### config.mk
export PLATFORM = ihp-sg13g2
export DESIGN_NAME = updi_tx_sequencer
export DESIGN_NICKNAME = d
export VERILOG_FILES = /design/src/rtl/updi_tx_sequencer_pkg.sv /design/src/rtl/updi_tx_sequencer_baud_tick.sv /design/src/rtl/updi_tx_sequencer.sv
export SDC_FILE = /design/constraint.sdc
export NUM_CORES = 1
export LEC_CHECK = 0
export ABC_AREA = 1
export BUFFER_PORTS_ARGS = -buffer_cell sg13g2_buf_2
export CORE_UTILIZATION = 39
export DETAILED_ROUTE_END_ITERATION = 6
export PLACE_DENSITY = 0.71
export SYNTH_ARGS = -nofsm -noshare
export SYNTH_HDL_FRONTEND = slang
export SYNTH_HIERARCHICAL = 1
export SYNTH_SLANG_ARGS = --single-unit
### constraint.sdc
create_clock -name clk -period 1.3 [get_ports clk]
set_clock_uncertainty 0.05 [all_clocks]
set_input_delay 0.26 -clock clk [delete_from_list [all_inputs] [get_ports clk]]
set_output_delay 0.26 -clock clk [all_outputs]
set_load 0.01 [all_outputs]
### src/rtl/updi_tx_sequencer_pkg.sv
// Shared types and frame constants for the UPDI transmit sequencer.
package updi_pkg;

  // Transmit sequencer states, in the order a byte frame walks through them.
  typedef enum logic [3:0] {
    IDLE   = 4'd0,
    POP    = 4'd1,
    LOAD   = 4'd2,
    START  = 4'd3,
    DATA   = 4'd4,
    PARITY = 4'd5,
    STOP   = 4'd6,
    GUARD  = 4'd7,
    BREAK  = 4'd8,
    BRK_HI = 4'd9
  } tx_state_t;

  localparam int UPDI_DATA_BITS = 8;
  localparam int UPDI_STOP_BITS = 2;
  localparam int BRK_HI_BITS    = 2;

  // Running even-parity accumulation: fold one transmitted data bit in.
  function automatic logic parity_step(input logic acc, input logic data_bit);
    return acc ^ data_bit;
  endfunction

endpackage

### src/rtl/updi_tx_sequencer_baud_tick.sv
// Bit-time divider: tick marks the last clk cycle of each CLK_DIV-cycle bit
// time. restart forces the next cycle to be the first cycle of a bit time,
// so every state entry begins a fresh, full-length bit.
module baud_tick #(
  parameter int CLK_DIV = 16
) (
  input  logic clk,
  input  logic rst_n,
  input  logic restart,
  output logic tick
);

  localparam int CW = (CLK_DIV > 2) ? $clog2(CLK_DIV) : 1;
  localparam logic [CW-1:0] LAST = CW'(CLK_DIV - 1);

  logic [CW-1:0] cnt_q;
  logic [CW-1:0] cnt_d;

  // Next divider value: wrap at the end of a bit time or on restart.
  always_comb begin
    cnt_d = cnt_q + 1'b1;
    if (restart || (cnt_q == LAST)) begin
      cnt_d = '0;
    end
  end

  // Divider register.
  always_ff @(posedge clk) begin
    if (!rst_n) begin
      cnt_q <= '0;
    end else begin
      cnt_q <= cnt_d;
    end
  end

  assign tick = (cnt_q == LAST);

endmodule

### src/rtl/updi_tx_sequencer.sv
// UPDI transmit sequencer: pops bytes from the TX FIFO and sends each as a
// 12-bit UART frame (start, 8 data LSB first, even parity, 2 stop), followed
// by optional idle guard bits. Also sends BREAK sequences on request; a
// pending break always wins over queued FIFO data at the next IDLE.
module updi_tx_sequencer
  import updi_pkg::*;
#(
  parameter int CLK_DIV    = 16,
  parameter int GUARD_BITS = 2,
  parameter int BREAK_BITS = 24
) (
  input  logic       clk,
  input  logic       rst_n,
  input  logic       enable,
  input  logic [7:0] fifo_data,
  input  logic       fifo_empty,
  output logic       fifo_rd_en,
  input  logic       break_req,
  output logic       tx,
  output logic       busy,
  output logic       frame_done,
  output logic       break_done
);

  // Bit counter is shared by every multi-bit state; 16 bits covers any
  // practical BREAK length.
  localparam int BCW = 16;
  localparam logic [BCW-1:0] DATA_LAST   = BCW'(UPDI_DATA_BITS - 1);
  localparam logic [BCW-1:0] STOP_LAST   = BCW'(UPDI_STOP_BITS - 1);
  localparam logic [BCW-1:0] BRK_HI_LAST = BCW'(BRK_HI_BITS - 1);
  localparam logic [BCW-1:0] BREAK_LAST  = BCW'((BREAK_BITS > 0) ? BREAK_BITS - 1 : 0);
  localparam logic [BCW-1:0] GUARD_LAST  = BCW'((GUARD_BITS > 0) ? GUARD_BITS - 1 : 0);
  localparam logic           HAS_GUARD   = (GUARD_BITS > 0);

  tx_state_t      state_q, state_d;
  logic [BCW-1:0] bit_cnt_q, bit_cnt_d;
  logic           brk_pend_q, brk_pend_d;
  logic [7:0]     shreg_q, shreg_d;
  logic           par_q, par_d;
  logic           tick;
  logic           restart;

  // Any state change restarts the bit-time divider.
  assign restart = (state_d != state_q);

  baud_tick #(
    .CLK_DIV (CLK_DIV)
  ) u_baud_tick (
    .clk     (clk),
    .rst_n   (rst_n),
    .restart (restart),
    .tick    (tick)
  );

  // Next-state logic, bit counting, shift/parity updates and break latching.
  always_comb begin
    state_d    = state_q;
    bit_cnt_d  = bit_cnt_q;
    shreg_d    = shreg_q;
    par_d      = par_q;
    brk_pend_d = brk_pend_q | break_req;

    unique case (state_q)
      IDLE: begin
        // A break requested this very cycle still outranks FIFO data.
        if (brk_pend_q || break_req) begin
          state_d    = BREAK;
          brk_pend_d = 1'b0;
          bit_cnt_d  = '0;
        end else if (enable && !fifo_empty) begin
          state_d = POP;
        end
      end

      POP: begin
        state_d = LOAD;
      end

      LOAD: begin
        shreg_d   = fifo_data;
        par_d     = 1'b0;
        bit_cnt_d = '0;
        state_d   = START;
      end

      START: begin
        if (tick) begin
          bit_cnt_d = '0;
          state_d   = DATA;
        end
      end

      DATA: begin
        if (tick) begin
          par_d   = parity_step(par_q, shreg_q[0]);
          shreg_d = {1'b0, shreg_q[7:1]};
          if (bit_cnt_q == DATA_LAST) begin
            bit_cnt_d = '0;
            state_d   = PARITY;
          end else begin
            bit_cnt_d = bit_cnt_q + 1'b1;
          end
        end
      end

      PARITY: begin
        if (tick) begin
          bit_cnt_d = '0;
          state_d   = STOP;
        end
      end

      STOP: begin
        if (tick) begin
          if (bit_cnt_q == STOP_LAST) begin
            bit_cnt_d = '0;
            state_d   = HAS_GUARD ? GUARD : IDLE;
          end else begin
            bit_cnt_d = bit_cnt_q + 1'b1;
          end
        end
      end

      GUARD: begin
        if (tick) begin
          if (bit_cnt_q == GUARD_LAST) begin
            bit_cnt_d = '0;
            state_d   = IDLE;
          end else begin
            bit_cnt_d = bit_cnt_q + 1'b1;
          end
        end
      end

      BREAK: begin
        if (tick) begin
          if (bit_cnt_q == BREAK_LAST) begin
            bit_cnt_d = '0;
            state_d   = BRK_HI;
          end else begin
            bit_cnt_d = bit_cnt_q + 1'b1;
          end
        end
      end

      BRK_HI: begin
        if (tick) begin
          if (bit_cnt_q == BRK_HI_LAST) begin
            bit_cnt_d = '0;
            state_d   = IDLE;
          end else begin
            bit_cnt_d = bit_cnt_q + 1'b1;
          end
        end
      end

      default: begin
        state_d   = IDLE;
        bit_cnt_d = '0;
      end
    endcase
  end

  // Outputs decoded purely from registered state, counters and shifter.
  always_comb begin
    tx         = 1'b1;
    fifo_rd_en = 1'b0;
    busy       = (state_q != IDLE);
    frame_done = 1'b0;
    break_done = 1'b0;

    unique case (state_q)
      POP:     fifo_rd_en = 1'b1;
      START:   tx = 1'b0;
      DATA:    tx = shreg_q[0];
      PARITY:  tx = par_q;
      STOP:    frame_done = tick && (bit_cnt_q == STOP_LAST);
      BREAK:   tx = 1'b0;
      BRK_HI:  break_done = tick && (bit_cnt_q == BRK_HI_LAST);
      default: tx = 1'b1;
    endcase
  end

  // Control registers: state, bit counter, pending break.
  always_ff @(posedge clk) begin
    if (!rst_n) begin
      state_q    <= IDLE;
      bit_cnt_q  <= '0;
      brk_pend_q <= 1'b0;
    end else begin
      state_q    <= state_d;
      bit_cnt_q  <= bit_cnt_d;
      brk_pend_q <= brk_pend_d;
    end
  end

  // Datapath registers: only read after LOAD has written them, so no reset.
  always_ff @(posedge clk) begin
    shreg_q <= shreg_d;
    par_q   <= par_d;
  end

endmodule

==> results of run 1 <==
[metal layers]
metal / part of all wire [%] / track usage (%) / up-vias
Metal1: - / - / 1224
Metal5: 0 / 0 / -
Metal3: 40 / 9.75 / 59
Metal4: 3.8 / 0.0267 / 0
Metal2: 57 / 15.1 / 935
[worst max path at each step]
stage | from | to | depth (start not counted)
2_1_floorplan | u_baud_tick/cnt_q[0]$_SDFF_PP0_ | u_baud_tick/cnt_q[1]$_SDFF_PP0_ | 11
3_3_place_gp | u_baud_tick/cnt_q[1]$_SDFF_PP0_ | u_baud_tick/cnt_q[2]$_SDFF_PP0_ | 14
6_report | bit_cnt_q[12]$_SDFFE_PN0P_ | u_baud_tick/cnt_q[2]$_SDFF_PP0_ | 15
5_1_grt | u_baud_tick/cnt_q[0]$_SDFF_PP0_ | u_baud_tick/cnt_q[2]$_SDFF_PP0_ | 13
3_5_place_dp | u_baud_tick/cnt_q[1]$_SDFF_PP0_ | u_baud_tick/cnt_q[2]$_SDFF_PP0_ | 14
4_1_cts | u_baud_tick/cnt_q[0]$_SDFF_PP0_ | u_baud_tick/cnt_q[2]$_SDFF_PP0_ | 13
[report_power, final]
| group | internal, mW | total [mW] | switching [mW] |
|---|---|---|---|
| combinational | 0.384 | 0.747 | 0.364 |
| clock | 0.268 | 0.547 | 0.279 |
| sequential | 1.64 | 1.70 | 0.0597 |
| total | 2.29 | 2.99 | 0.702 |
[worst max-delay path: stages (launching register included)]
cell	delay [ns]
sg13g2_dfrbpq_2	0.19
sg13g2_nor2_2	0.05
sg13g2_nand3_1	0.12
sg13g2_buf_1	0.11
sg13g2_nor3_2	0.12
sg13g2_buf_2	0.11
sg13g2_nand3_1	0.07
sg13g2_o21ai_1	0.08
sg13g2_nor2b_2	0.07
sg13g2_nand2_1	0.04
sg13g2_nand2_1	0.04
sg13g2_nand2_1	0.04
sg13g2_nand2_2	0.05
sg13g2_nor2b_2	0.06
sg13g2_inv_2	0.06
sg13g2_nor3_2	0.06
[cell usage in the layout, fill, tap and decap left out]
master	netlist	final
sg13g2_buf_1	2	91
sg13g2_nand2_1	41	38
sg13g2_inv_1	35	36
sg13g2_tiehi	2	34
sg13g2_buf_2	0	28
sg13g2_nor2_2	9	27
sg13g2_dfrbpq_1	34	24
sg13g2_o21ai_1	22	22
sg13g2_nor2_1	35	17
sg13g2_nor3_2	2	15
sg13g2_nand3_1	13	13
sg13g2_nand2_2	8	11
sg13g2_dfrbpq_2	0	10
sg13g2_buf_4	0	10
sg13g2_a21oi_1	12	9
sg13g2_inv_2	3	7
sg13g2_nor2b_2	4	7
sg13g2_nor2b_1	10	7
sg13g2_nand2b_1	8	7
sg13g2_nor3_1	19	6
sg13g2_buf_8	1	5
sg13g2_inv_4	3	3
sg13g2_a21oi_2	0	3
sg13g2_nand4_1	3	3
sg13g2_nor4_2	0	3
sg13g2_and3_1	2	2
sg13g2_xnor2_1	2	2
sg13g2_a22oi_1	2	2
sg13g2_nand3b_1	1	1
sg13g2_and2_1	1	1
sg13g2_inv_8	0	1
sg13g2_nand2b_2	0	1
sg13g2_a221oi_1	1	1
sg13g2_buf_16	0	1
[cell families (layout without fill, tap and decap cells)]
family          count (synthesis)  after routing  share of synthesized area [%]
simple gates                  159            159                           37.2
compound gates                 37             37                           9.26
buf+inv                        44            182                           7.60
flops                          34             34                           44.7
xor+xnor                        2              2                          0.780
other cells                     2             34                          0.390
[metrics by stage]
step | hold slack (ns) | std cells | TNS [ns]
2_1_floorplan | 0.214 | 310 | -0.203
3_3_place_gp | 0.228 | 411 | -1.93
3_5_place_dp | 0.231 | 411 | -2.07
4_1_cts | 0.131 | 438 | -1.94
5_1_grt | 0.127 | 448 | -4.32
6_report | 0.139 | 448 | -2.00
[cells in the mapped netlist]
master and instances:
sg13g2_inv_1 35, sg13g2_inv_4 3, sg13g2_nand4_1 3, sg13g2_nand2b_1 8, sg13g2_a21oi_1 12, sg13g2_nor2_2 9
sg13g2_and2_1 1, sg13g2_a221oi_1 1, sg13g2_buf_1 2, sg13g2_buf_8 1, sg13g2_nor2_1 35, sg13g2_dfrbpq_1 34
sg13g2_nand3b_1 1, sg13g2_inv_2 3, sg13g2_nor2b_2 4, sg13g2_nand2_1 41, sg13g2_nand3_1 13, sg13g2_nor2b_1 10
sg13g2_nand2_2 8, sg13g2_xnor2_1 2, sg13g2_a22oi_1 2, sg13g2_nor3_2 2, sg13g2_nor4_1 3, sg13g2_tiehi 2
sg13g2_o21ai_1 22, sg13g2_nor3_1 19, sg13g2_and3_1 2
[area by class of cell]
cell class	count	area [um2]	area share, %
repair buffers	126	1090	20.1
clock buffers	9	131	2.40
flip-flops and latches	34	1680	30.9
clock inverters	6	32.7	0.600
inverters	41	265	4.86
multi-input cells	198	2000	36.6
tie cells	34	247	4.53
[state kept, by name, summed over array words and instances, names as in the netlist]
register,count
par_q,1
u_baud_tick/cnt_q,4
bit_cnt_q,16
shreg_q,8
state_q,4
brk_pend_q,1
[what timing repair did]
action	CTS	global route
endpoints found under the setup margin	23	32
resized for setup	36	42
setup buffers	14	14
gates cloned	0	0
pin swaps	15	22
hold buffers	0	0
==> impl_metrics.csv, run 1 <==
group,metric,value,unit
routing,post_drt_wl_per_cell,17.1,um
synth,synth-seq-cells,34,
power_and_ir_drop,total_power,2.99,mW
synth,synth_sequential_area_ratio,44.7,%
critical_path,critical_path.max_fanout,3,
critical_path,timing.critical_path.required,1.35,ns
floorplan,height_of_the_chip,133,um
placement,dp_slack,-0.181,ns
layout,layout-area-overhead-vs-synth,46.3,%
placement,io_buffers,17,
clock_network,ctsHtreeMaxLevel,3,
floorplan,num_tap_cells,0,
critical_path,nature_of_the_critical_path_endpoint,"register",
floorplan,coreArea,9210,um2
placement,gpl.final_weighted_congestion,0.477,
clock_network,cts.clk_slew.worst_paths,0.04,ns
placement,placement_stage_cell_area,4720,um2
timing,relSlewSlack,92.8,%
timing,pins_over_their_fanout_limit,0,
synth,netlist_area,3720,um2
routing,drc,0,
critical_path,reg2reg_setup_slack,-0.15,ns
floorplan,num_ports,18,
layout,antenna_cells,0,
timing,period_needed,1.45,ns
routing,routed-via-count,2218,
timing,rsz0062_at_grt,"yes",
synth,yosys_warnings,4,
timing,timing.fmax,690,MHz
floorplan,full_die_area,17600,um2
power_and_ir_drop,power.leakage,261,nW
clock_network,clockRootBuffer,"sg13g2_buf_4",
layout,finalNetCount,457,
global_route,grt_pass1_vias,2244,
routing,detail_route.vias_per_cell,4.95,
worst_hold_path,hold_depth,3,
clock_network,clock_sink_count,34,
global_route,grt_pass1_wl,12.1,mm
clock_network,max-clock-path-buffers,2,
clock_network,clock_tree_from_tritoncts,"built",
clock_network,cts_inserted_buffers,9,
run_status,outcome,"complete, but fails checks",
synth,synthesis.instances,278,
power_and_ir_drop,peakVddDrop,10500,uV
routing,postRouteAntennaNets,0,
layout,fin_area,5450,um2
synth,netlist_top_cells_area,"sg13g2_dfrbpq_1 45%, sg13g2_nand2_1 8.0%, sg13g2_nor2_1 6.8%",
global_route,initial_antenna_violation_count,0,
timing,drv_slew,0,
critical_path,reg2reg_depth,15,
routing,wirelength_metal2,4.33,mm
synth,yosysTopAreaCell,"sg13g2_dfrbpq_1",
synth,synth_top_area_share,44.7,%
global_route,grt_start_max_net_pins,9,
critical_path,worst_setup_path_type,"reg2reg",
clock_network,clk-insertion-delay-late,0.23,ns
critical_path,worst-endpoint-arrival,1.50,ns
timing,worst_slew_pin_tran,0.181,ns
timing,final-setup-viol-count,23,
job,maxCapViolCount,0,
synth,synth_cell_types,27,
routing,wl_metal4,294,um
power_and_ir_drop,cellPowerDensity,550,nW/um2
floorplan,die-width,133,um
layout,nFillCells,521,
floorplan,rows,25,
global_route,groute.usage.overall,6.07,%
routing,metal3WireLength,3.02,mm
critical_path,timing.rr.start,"bit_cnt_q[12]$_SDFFE_PN0P_",
worst_hold_path,hold_start,"rst_n",
critical_path,crit_path_start_kind,"register",
placement,place_hpwl,5.26,mm
worst_hold_path,hold_end,"brk_pend_q$_SDFF_PN0_",
timing,fin_ws,-0.150,ns
timing,final_min_period_over_clock_period,112,%
routing,routed_wirelength,7.64,mm
global_route,grt_overflow,0,
synth,mean_instance_size_in_the_synthesized_netlist,13.4,um2
run_status,failing_checks,"negative setup slack",
critical_path,critical_path.reg2reg.endpoint,"u_baud_tick/cnt_q[2]$_SDFF_PP0_",
worst_hold_path,min-delay-path-class,"in2reg",
layout,final_core_util,59.2,%
routing,dr_iter_0_viols,176,
floorplan,floorplan.initialDensity,40.4,%
routing,drt-pass1-iter-count,4,
layout,final_layout_size_suffix_gt1_share,29.5,%
timing,timing.final.hold_violations,0,
Power figures use the tool's default switching activity.
==> inputs of run 2 (changes only) <==
BUFFER_PORTS_ARGS = unset   (was -buffer_cell sg13g2_buf_2)
DONT_BUFFER_PORTS = 1   (was unset)
PLACE_DENSITY = 0.67   (was 0.71)
clock period = 1.9 ns   (was 1.3 ns; I/O delays follow)
==> run 2 against run 1 <==
Against the previous run:
- the flow now finishes without violations
- clock power decreased by 35%
- core utilization down 14 points
- non-clock buffer count down 120
- critical path depth decreased by 10
- sequential cell count is the same
- die area stayed put
==> impl_metrics.csv, run 2 (synthesized netlist as in run 1, its figures left out) <==
group,metric,value,unit
run_status,outcome,"finished, final reports clean",
floorplan,coreArea,9210,um2
timing,final_min_period_over_clock_period,89.8,%
layout,largest_register_ffs,16,
routing,post_drt_wl_per_cell,16.9,um
global_route,grt_start_max_net_pins,9,
power_and_ir_drop,total_power,1.81,mW
timing,timing.fmax,586,MHz
routing,dr_iter_0_viols,71,
clock_network,cts.clk_slew.worst_paths,0.04,ns
floorplan,full_die_area,17600,um2
critical_path,path_cells,"nand3_1 > nor2_2 > nand3_1 > nor2_1 > buf_1",
timing,totalNegativeSetupSlack,0,ns
placement,place.detailed.instances,313,
routing,maxUsedRoutingLayer,"Metal5",
floorplan,rows,25,
worst_hold_path,min-delay-path-class,"in2reg",
timing,rsz0062_at_grt,"no",
timing,fin_hold_ws,0.189,ns
routing,wl_metal4,49,um
routing,routed_wirelength,5.55,mm
timing,worst_slew_pin_tran,0.286,ns
routing,postRouteAntennaNets,0,
critical_path,worst-endpoint-arrival,1.28,ns
power_and_ir_drop,power.net_switching,0.384,mW
layout,biggestRegsByFlops,"bit_cnt_q x16, shreg_q x8",
layout,final_layout_size_suffix_gt1_share,11.9,%
layout,final_cell_count_no_fill,328,
clock_network,clock_sink_count,34,
critical_path,reg2reg_setup_slack,0.28,ns
worst_hold_path,hold_start,"rst_n",
timing,relSlewSlack,88.6,%
routing,drt-pass1-iter-count,4,
global_route,initial_antenna_violation_count,0,
critical_path,critical_path.top_delay_family,"simple AND/OR/NAND/NOR gates",
layout,final_cell_mix,"41 x sg13g2_nand2_1, 41 x sg13g2_inv_1, 35 x sg13g2_nor2_1, 34 x sg13g2_dfrbpq_1, 34 x sg13g2_tiehi",
power_and_ir_drop,power.leakage,321,nW
placement,placement_stage_cell_area,3970,um2
floorplan,floorplan.initialDensity,40.4,%
power_and_ir_drop,cellPowerDensity,437,nW/um2
clock_network,ctsHtreeMaxLevel,3,
global_route,groute.usage.overall,4.78,%
timing,timing.final.hold_violations,0,
critical_path,critical_path.most_common_cell,"sg13g2_nand3_1",
critical_path,critical_path.reg2reg.endpoint,"u_baud_tick/cnt_q[2]$_SDFF_PP0_",
layout,antenna_cells,0,
power_and_ir_drop,power.switching_fraction,21.3,%
critical_path,worst_setup_path_type,"reg2out",
floorplan,num_tap_cells,0,
clock_network,cts_inserted_buffers,9,
worst_hold_path,hold_end,"brk_pend_q$_SDFF_PN0_",
layout,layout-area-overhead-vs-synth,11.0,%
placement,gpl.final_weighted_congestion,0.481,
critical_path,cp.buffers_inverters,1,
timing,drv_slew,0,
layout,finalNetCount,337,
critical_path,critical_path.max_fanout,8,
clock_network,clock_tree_from_tritoncts,"built",
power_and_ir_drop,cellInternalPower,1.42,mW
routing,wirelength_metal2,2.82,mm
timing,final-setup-viol-count,0,
job,maxCapViolCount,0,
clock_network,max-clock-path-buffers,2,
critical_path,critPathMaxStageDelay,0.23,ns
layout,fin_area,4130,um2
clock_network,clk-insertion-delay-late,0.23,ns
floorplan,num_ports,18,
routing,detail_route.vias_per_cell,5.21,
critical_path,reg2reg_depth,11,
power_and_ir_drop,pwr-share-clk,19.6,%
power_and_ir_drop,pwr-share-comb,15.8,%
critical_path,timing.rr.start,"u_baud_tick/cnt_q[0]$_SDFF_PP0_",
floorplan,height_of_the_chip,133,um
routing,routed-via-count,1710,
critical_path,crit_path_start_kind,"register",
timing,period_needed,1.71,ns
clock_network,cts_setup_buffers,0,
critical_path,nature_of_the_critical_path_endpoint,"output port",
floorplan,die-width,133,um
routing,metal3WireLength,2.66,mm
critical_path,critical-path-slowest-cell,"sg13g2_dfrbpq_1",
layout,registers.top_by_ff_count,"bit_cnt_q",
clock_network,ctsResizeCount,0,
clock_network,clockRootBuffer,"sg13g2_buf_4",
placement,io_buffers,0,
global_route,grt_pass1_vias,1802,
power_and_ir_drop,sequential_cell_fraction_of_total_power,64.6,%
critical_path,timing.critical_path.required,1.47,ns
clock_network,hold_buffers,0,
timing,pins_over_their_fanout_limit,0,
placement,place_hpwl,4.44,mm
routing,drc,0,
global_route,grt_overflow,0,
worst_hold_path,hold_depth,2,
power_and_ir_drop,peakVddDrop,3410,uV
global_route,grt_pass1_wl,9.48,mm
-- run 2: cell count changes in the layout (fill, tap and decap cells not counted), sizes merged --
cell	delta
buf	-120
-- run 2: layer usage --
layer / vias to the layer above / global-route usage, %
Metal5: - / 0
Metal4: 4 / 0
Metal3: 14 / 8.62
Metal2: 713 / 10.7
Metal1: 979 / -
-- run 2: power groups by stage --
stage / registers, mW / clock network, mW / logic, mW
final: 1.17 / 0.354 / 0.285
after global routing: 1.18 / 0.400 / 0.324
after CTS: 1.17 / 0.369 / 0.287
after detailed placement: 1.18 / 0 / 0.286
after global placement: 1.18 / 0 / 0.284
after floorplan: 1.16 / 0 / 0.246
-- run 2: worst max path at each step --
stage	startpoint	cells past startpoint	end
floorplan	u_baud_tick/cnt_q[0]$_SDFF_PP0_	12	u_baud_tick/cnt_q[1]$_SDFF_PP0_
global placement	u_baud_tick/cnt_q[0]$_SDFF_PP0_	11	u_baud_tick/cnt_q[1]$_SDFF_PP0_
detailed placement	u_baud_tick/cnt_q[0]$_SDFF_PP0_	11	u_baud_tick/cnt_q[2]$_SDFF_PP0_
CTS	u_baud_tick/cnt_q[0]$_SDFF_PP0_	5	frame_done
global route	u_baud_tick/cnt_q[0]$_SDFF_PP0_	5	frame_done
finish	u_baud_tick/cnt_q[0]$_SDFF_PP0_	5	frame_done
-- run 2: area by class of cell --
| class | instances | area (um2) |
|---|---|---|
| multi-input combinational | 198 | 1760 |
| sequential | 34 | 1670 |
| clock inverter | 6 | 32.7 |
| clock buffer | 9 | 131 |
| fill | 607 | 5080 |
| inverter | 41 | 245 |
| timing repair buffer | 6 | 50.8 |
| tie | 34 | 247 |
-- run 2: per-stage QoR --
step	utilization, %	worst slack [ns]
2_1_floorplan	-	0.505
3_3_place_gp	43.1	0.330
3_5_place_dp	43.1	0.280
4_1_cts	44.9	0.182
5_1_grt	44.9	0.0450
6_report	44.9	0.194
-- run 2: worst reg2reg max path, delay by kind of cell, from the launching register on --
| family | cells | stage delay, ns |
|---|---|---|
| XOR/XNOR | 1 | 0.10 |
| buffers and inverters | 1 | 0.05 |
| flip-flops | 1 | 0.23 |
| AND/OR/NAND/NOR | 9 | 1.09 |
==> inputs of run 3 (changes only) <==
SYNTH_HIERARCHICAL = unset   (was 1)
==> run 3 against run 2 <==
Against the previous run:
- clock power increased by 2%
- final cell count shrank 2.4%
- first-iteration DRC count is 41% higher
- critical path depth increased by 1
- register-to-register slack better by 0.04 ns
- sequential power hardly changed
- count of clock-buffer cells in the layout unchanged
- core utilization about the same
==> impl_metrics.csv, run 3 <==
group,metric,value,unit
power_and_ir_drop,sequential_cell_fraction_of_total_power,65.9,%
critical_path,crit_start,"u_baud_tick.cnt_q[0]$_SDFF_PP0_",
layout,finalNetCount,329,
critical_path,worst_setup_path_type,"reg2out",
timing,totalNegativeSetupSlack,0,ns
synth,synth-seq-cells,34,
global_route,grt_pass1_wl,9.33,mm
clock_network,max-clock-path-buffers,2,
timing,relSlewSlack,90.3,%
floorplan,num_tap_cells,0,
layout,registers.top_by_ff_count,"bit_cnt_q",
routing,drt-pass1-iter-count,5,
synth,mean_instance_size_in_the_synthesized_netlist,13.6,um2
floorplan,height_of_the_chip,131,um
timing,fin_ws,0.277,ns
critical_path,critPathMaxStageDelay,0.25,ns
clock_network,cts_setup_buffers,0,
critical_path,critical_path.max_fanout,6,
critical_path,timing.rr.start,"state_q[0]$_SDFF_PN0_",
critical_path,timing.critical_path.required,1.47,ns
synth,yosysTopAreaCell,"sg13g2_dfrbpq_1",
power_and_ir_drop,peakVddDrop,2470,uV
timing,fin_hold_ws,0.195,ns
timing,pins_over_their_fanout_limit,0,
clock_network,cts.clk_slew.worst_paths,0.04,ns
synth,netlist_top_cells_area,"sg13g2_dfrbpq_1 46%, sg13g2_nor2_1 9.0%, sg13g2_nand2_1 6.2%",
critical_path,crit_path_start_kind,"register",
layout,largest_register_ffs,16,
global_route,initial_antenna_violation_count,0,
clock_network,hold_buffers,0,
critical_path,critical-path-slowest-cell,"sg13g2_nand4_1",
layout,layout.cells.most_common,"sg13g2_nor2_1",
layout,layout-area-overhead-vs-synth,12.3,%
worst_hold_path,min-delay-path-class,"in2reg",
timing,timing.final.hold_violations,0,
floorplan,die-width,131,um
layout,final_cell_mix,"45 x sg13g2_nor2_1, 34 x sg13g2_dfrbpq_1, 34 x sg13g2_tiehi, 33 x sg13g2_inv_1, 31 x sg13g2_nand2_1",
synth,netlist_area,3620,um2
power_and_ir_drop,pwr-share-comb,13.8,%
power_and_ir_drop,power.leakage,321,nW
floorplan,rows,25,
synth,synthMostInstantiatedCell,"sg13g2_nor2_1",
critical_path,reg2reg_setup_slack,0.32,ns
placement,dp_slack,0.337,ns
routing,postRouteAntennaNets,0,
run_status,outcome,"finished, final reports clean",
critical_path,cp.buffers_inverters,1,
timing,timing.fmax,616,MHz
synth,synth_sequential_area_ratio,46.0,%
placement,placement_stage_cell_area,3910,um2
layout,multiInputGateArea,1730,um2
critical_path,path_cells,"nand2_2 > inv_2 > nand2_2 > nor2b_2 > nand4_1 > nor2b_1",
clock_network,clockRootBuffer,"sg13g2_buf_4",
clock_network,cts_inserted_buffers,9,
layout,final_core_util,44.9,%
global_route,grt_overflow,0,
layout,final-seq-area,1670,um2
layout,fin_area,4070,um2
power_and_ir_drop,power.switching_fraction,21.5,%
critical_path,worst-endpoint-arrival,1.19,ns
global_route,grt_start_max_net_pins,9,
floorplan,floorplan.initialDensity,39.9,%
timing,period_needed,1.62,ns
routing,drc,0,
timing,final-setup-viol-count,0,
synth,synthTopCellsByCount,"45 x sg13g2_nor2_1, 34 x sg13g2_dfrbpq_1, 31 x sg13g2_nand2_1",
synth,yosys_warnings,1,
timing,worst_slew_pin_tran,0.244,ns
layout,nFillCells,582,
layout,final_layout_size_suffix_gt1_share,13.1,%
placement,place_hpwl,4.50,mm
clock_network,ctsResizeCount,0,
critical_path,critical_path.top_delay_family,"simple AND/OR/NAND/NOR gates",
layout,biggestRegsByFlops,"bit_cnt_q x16, shreg_q x8",
critical_path,critical_path.most_common_cell,"sg13g2_nand2_2",
clock_network,ctsHtreeMaxLevel,3,
clock_network,clock_sink_count,34,
synth,synthesis.instances,266,
synth,synth_cell_types,27,
placement,io_buffers,0,
power_and_ir_drop,cellInternalPower,1.39,mW
floorplan,full_die_area,17300,um2
critical_path,nature_of_the_critical_path_endpoint,"output port",
timing,rsz0062_at_grt,"no",
clock_network,clk-insertion-delay-late,0.22,ns
floorplan,coreArea,9070,um2
synth,synth_top_area_share,46.0,%
routing,post_drt_wl_per_cell,17.7,um
job,maxCapViolCount,0,
timing,drv_slew,0,
power_and_ir_drop,pwr-share-clk,20.4,%
routing,dr_iter_0_viols,100,
clock_network,clock_tree_from_tritoncts,"built",
power_and_ir_drop,cellPowerDensity,434,nW/um2
synth,dominantRegCellSynth,"sg13g2_dfrbpq_1",
floorplan,num_ports,18,
worst_hold_path,hold_start,"rst_n",
global_route,groute.usage.overall,4.79,%
routing,routed-via-count,1700,
global_route,grt_pass1_vias,1748,
timing,final_min_period_over_clock_period,85.4,%
layout,antenna_cells,0,
placement,gpl.final_weighted_congestion,0.459,
routing,routed_wirelength,5.65,mm
power_and_ir_drop,power.net_switching,0.380,mW
routing,detail_route.vias_per_cell,5.31,
run 3: cell count changes after synthesis, sizes merged, moves of 2 or more:
cell,previous run,this run
a21oi,12,19
and2,1,3
and3,2,0
inv,41,34
nand2,49,43
nor2,44,54
nor2b,14,8
nor3,21,18
o21ai,22,17
run 3: stage by stage:
stage	cells	total power, mW
floorplan	299	1.35
detailed placement	305	1.42
CTS	320	1.78
global route	320	1.86
global placement	305	1.41
finish	320	1.77
run 3: layout make-up:
type                    instances  area share, %
clock inverters                 6          0.802
tie cells                      34           6.06
multi-input cells             195           42.6
inverters                      34           4.95
flip-flops and latches         34           40.9
clock buffers                   9           3.21
repair buffers                  8           1.43
run 3: power by group through the flow:
stage | logic (mW) | registers [mW] | clock network (mW)
global route | 0.281 | 1.17 | 0.403
detailed placement | 0.242 | 1.18 | 0
finish | 0.243 | 1.16 | 0.360
global placement | 0.240 | 1.17 | 0
floorplan | 0.191 | 1.16 | 0
CTS | 0.244 | 1.16 | 0.376
run 3: logic make-up (layout without fill, tap and decap cells):
logic type                count (synthesis)  after routing  share of synthesized area [%]
buffers and inverters                    36             57                           5.96
xor gates and xnor gates                  2              2                          0.801
other                                     1             34                          0.200
and+or+nand+nor                         155            155                           37.2
AOI/OAI and AO/OA                        38             38                           9.86
DFF                                      34             34                           46.0
run 3: worst paths after layout:
kind / to / cells after the start
setup / recovery: break_done / 6
hold / removal: brk_pend_q$_SDFF_PN0_ / 2
setup reg to reg: bit_cnt_q[1]$_SDFFE_PN0P_ / 12
hold reg to reg: u_baud_tick.cnt_q[3]$_SDFF_PP0_ / 2
run 3: layer usage:
metal / GRT usage, % / vias to the layer above / wire (um)
Metal1: - / 961 / -
Metal2: 12.0 / 716 / 3040
Metal3: 7.71 / 23 / 2520
Metal4: 0 / 0 / 92
Metal5: 0 / - / 0
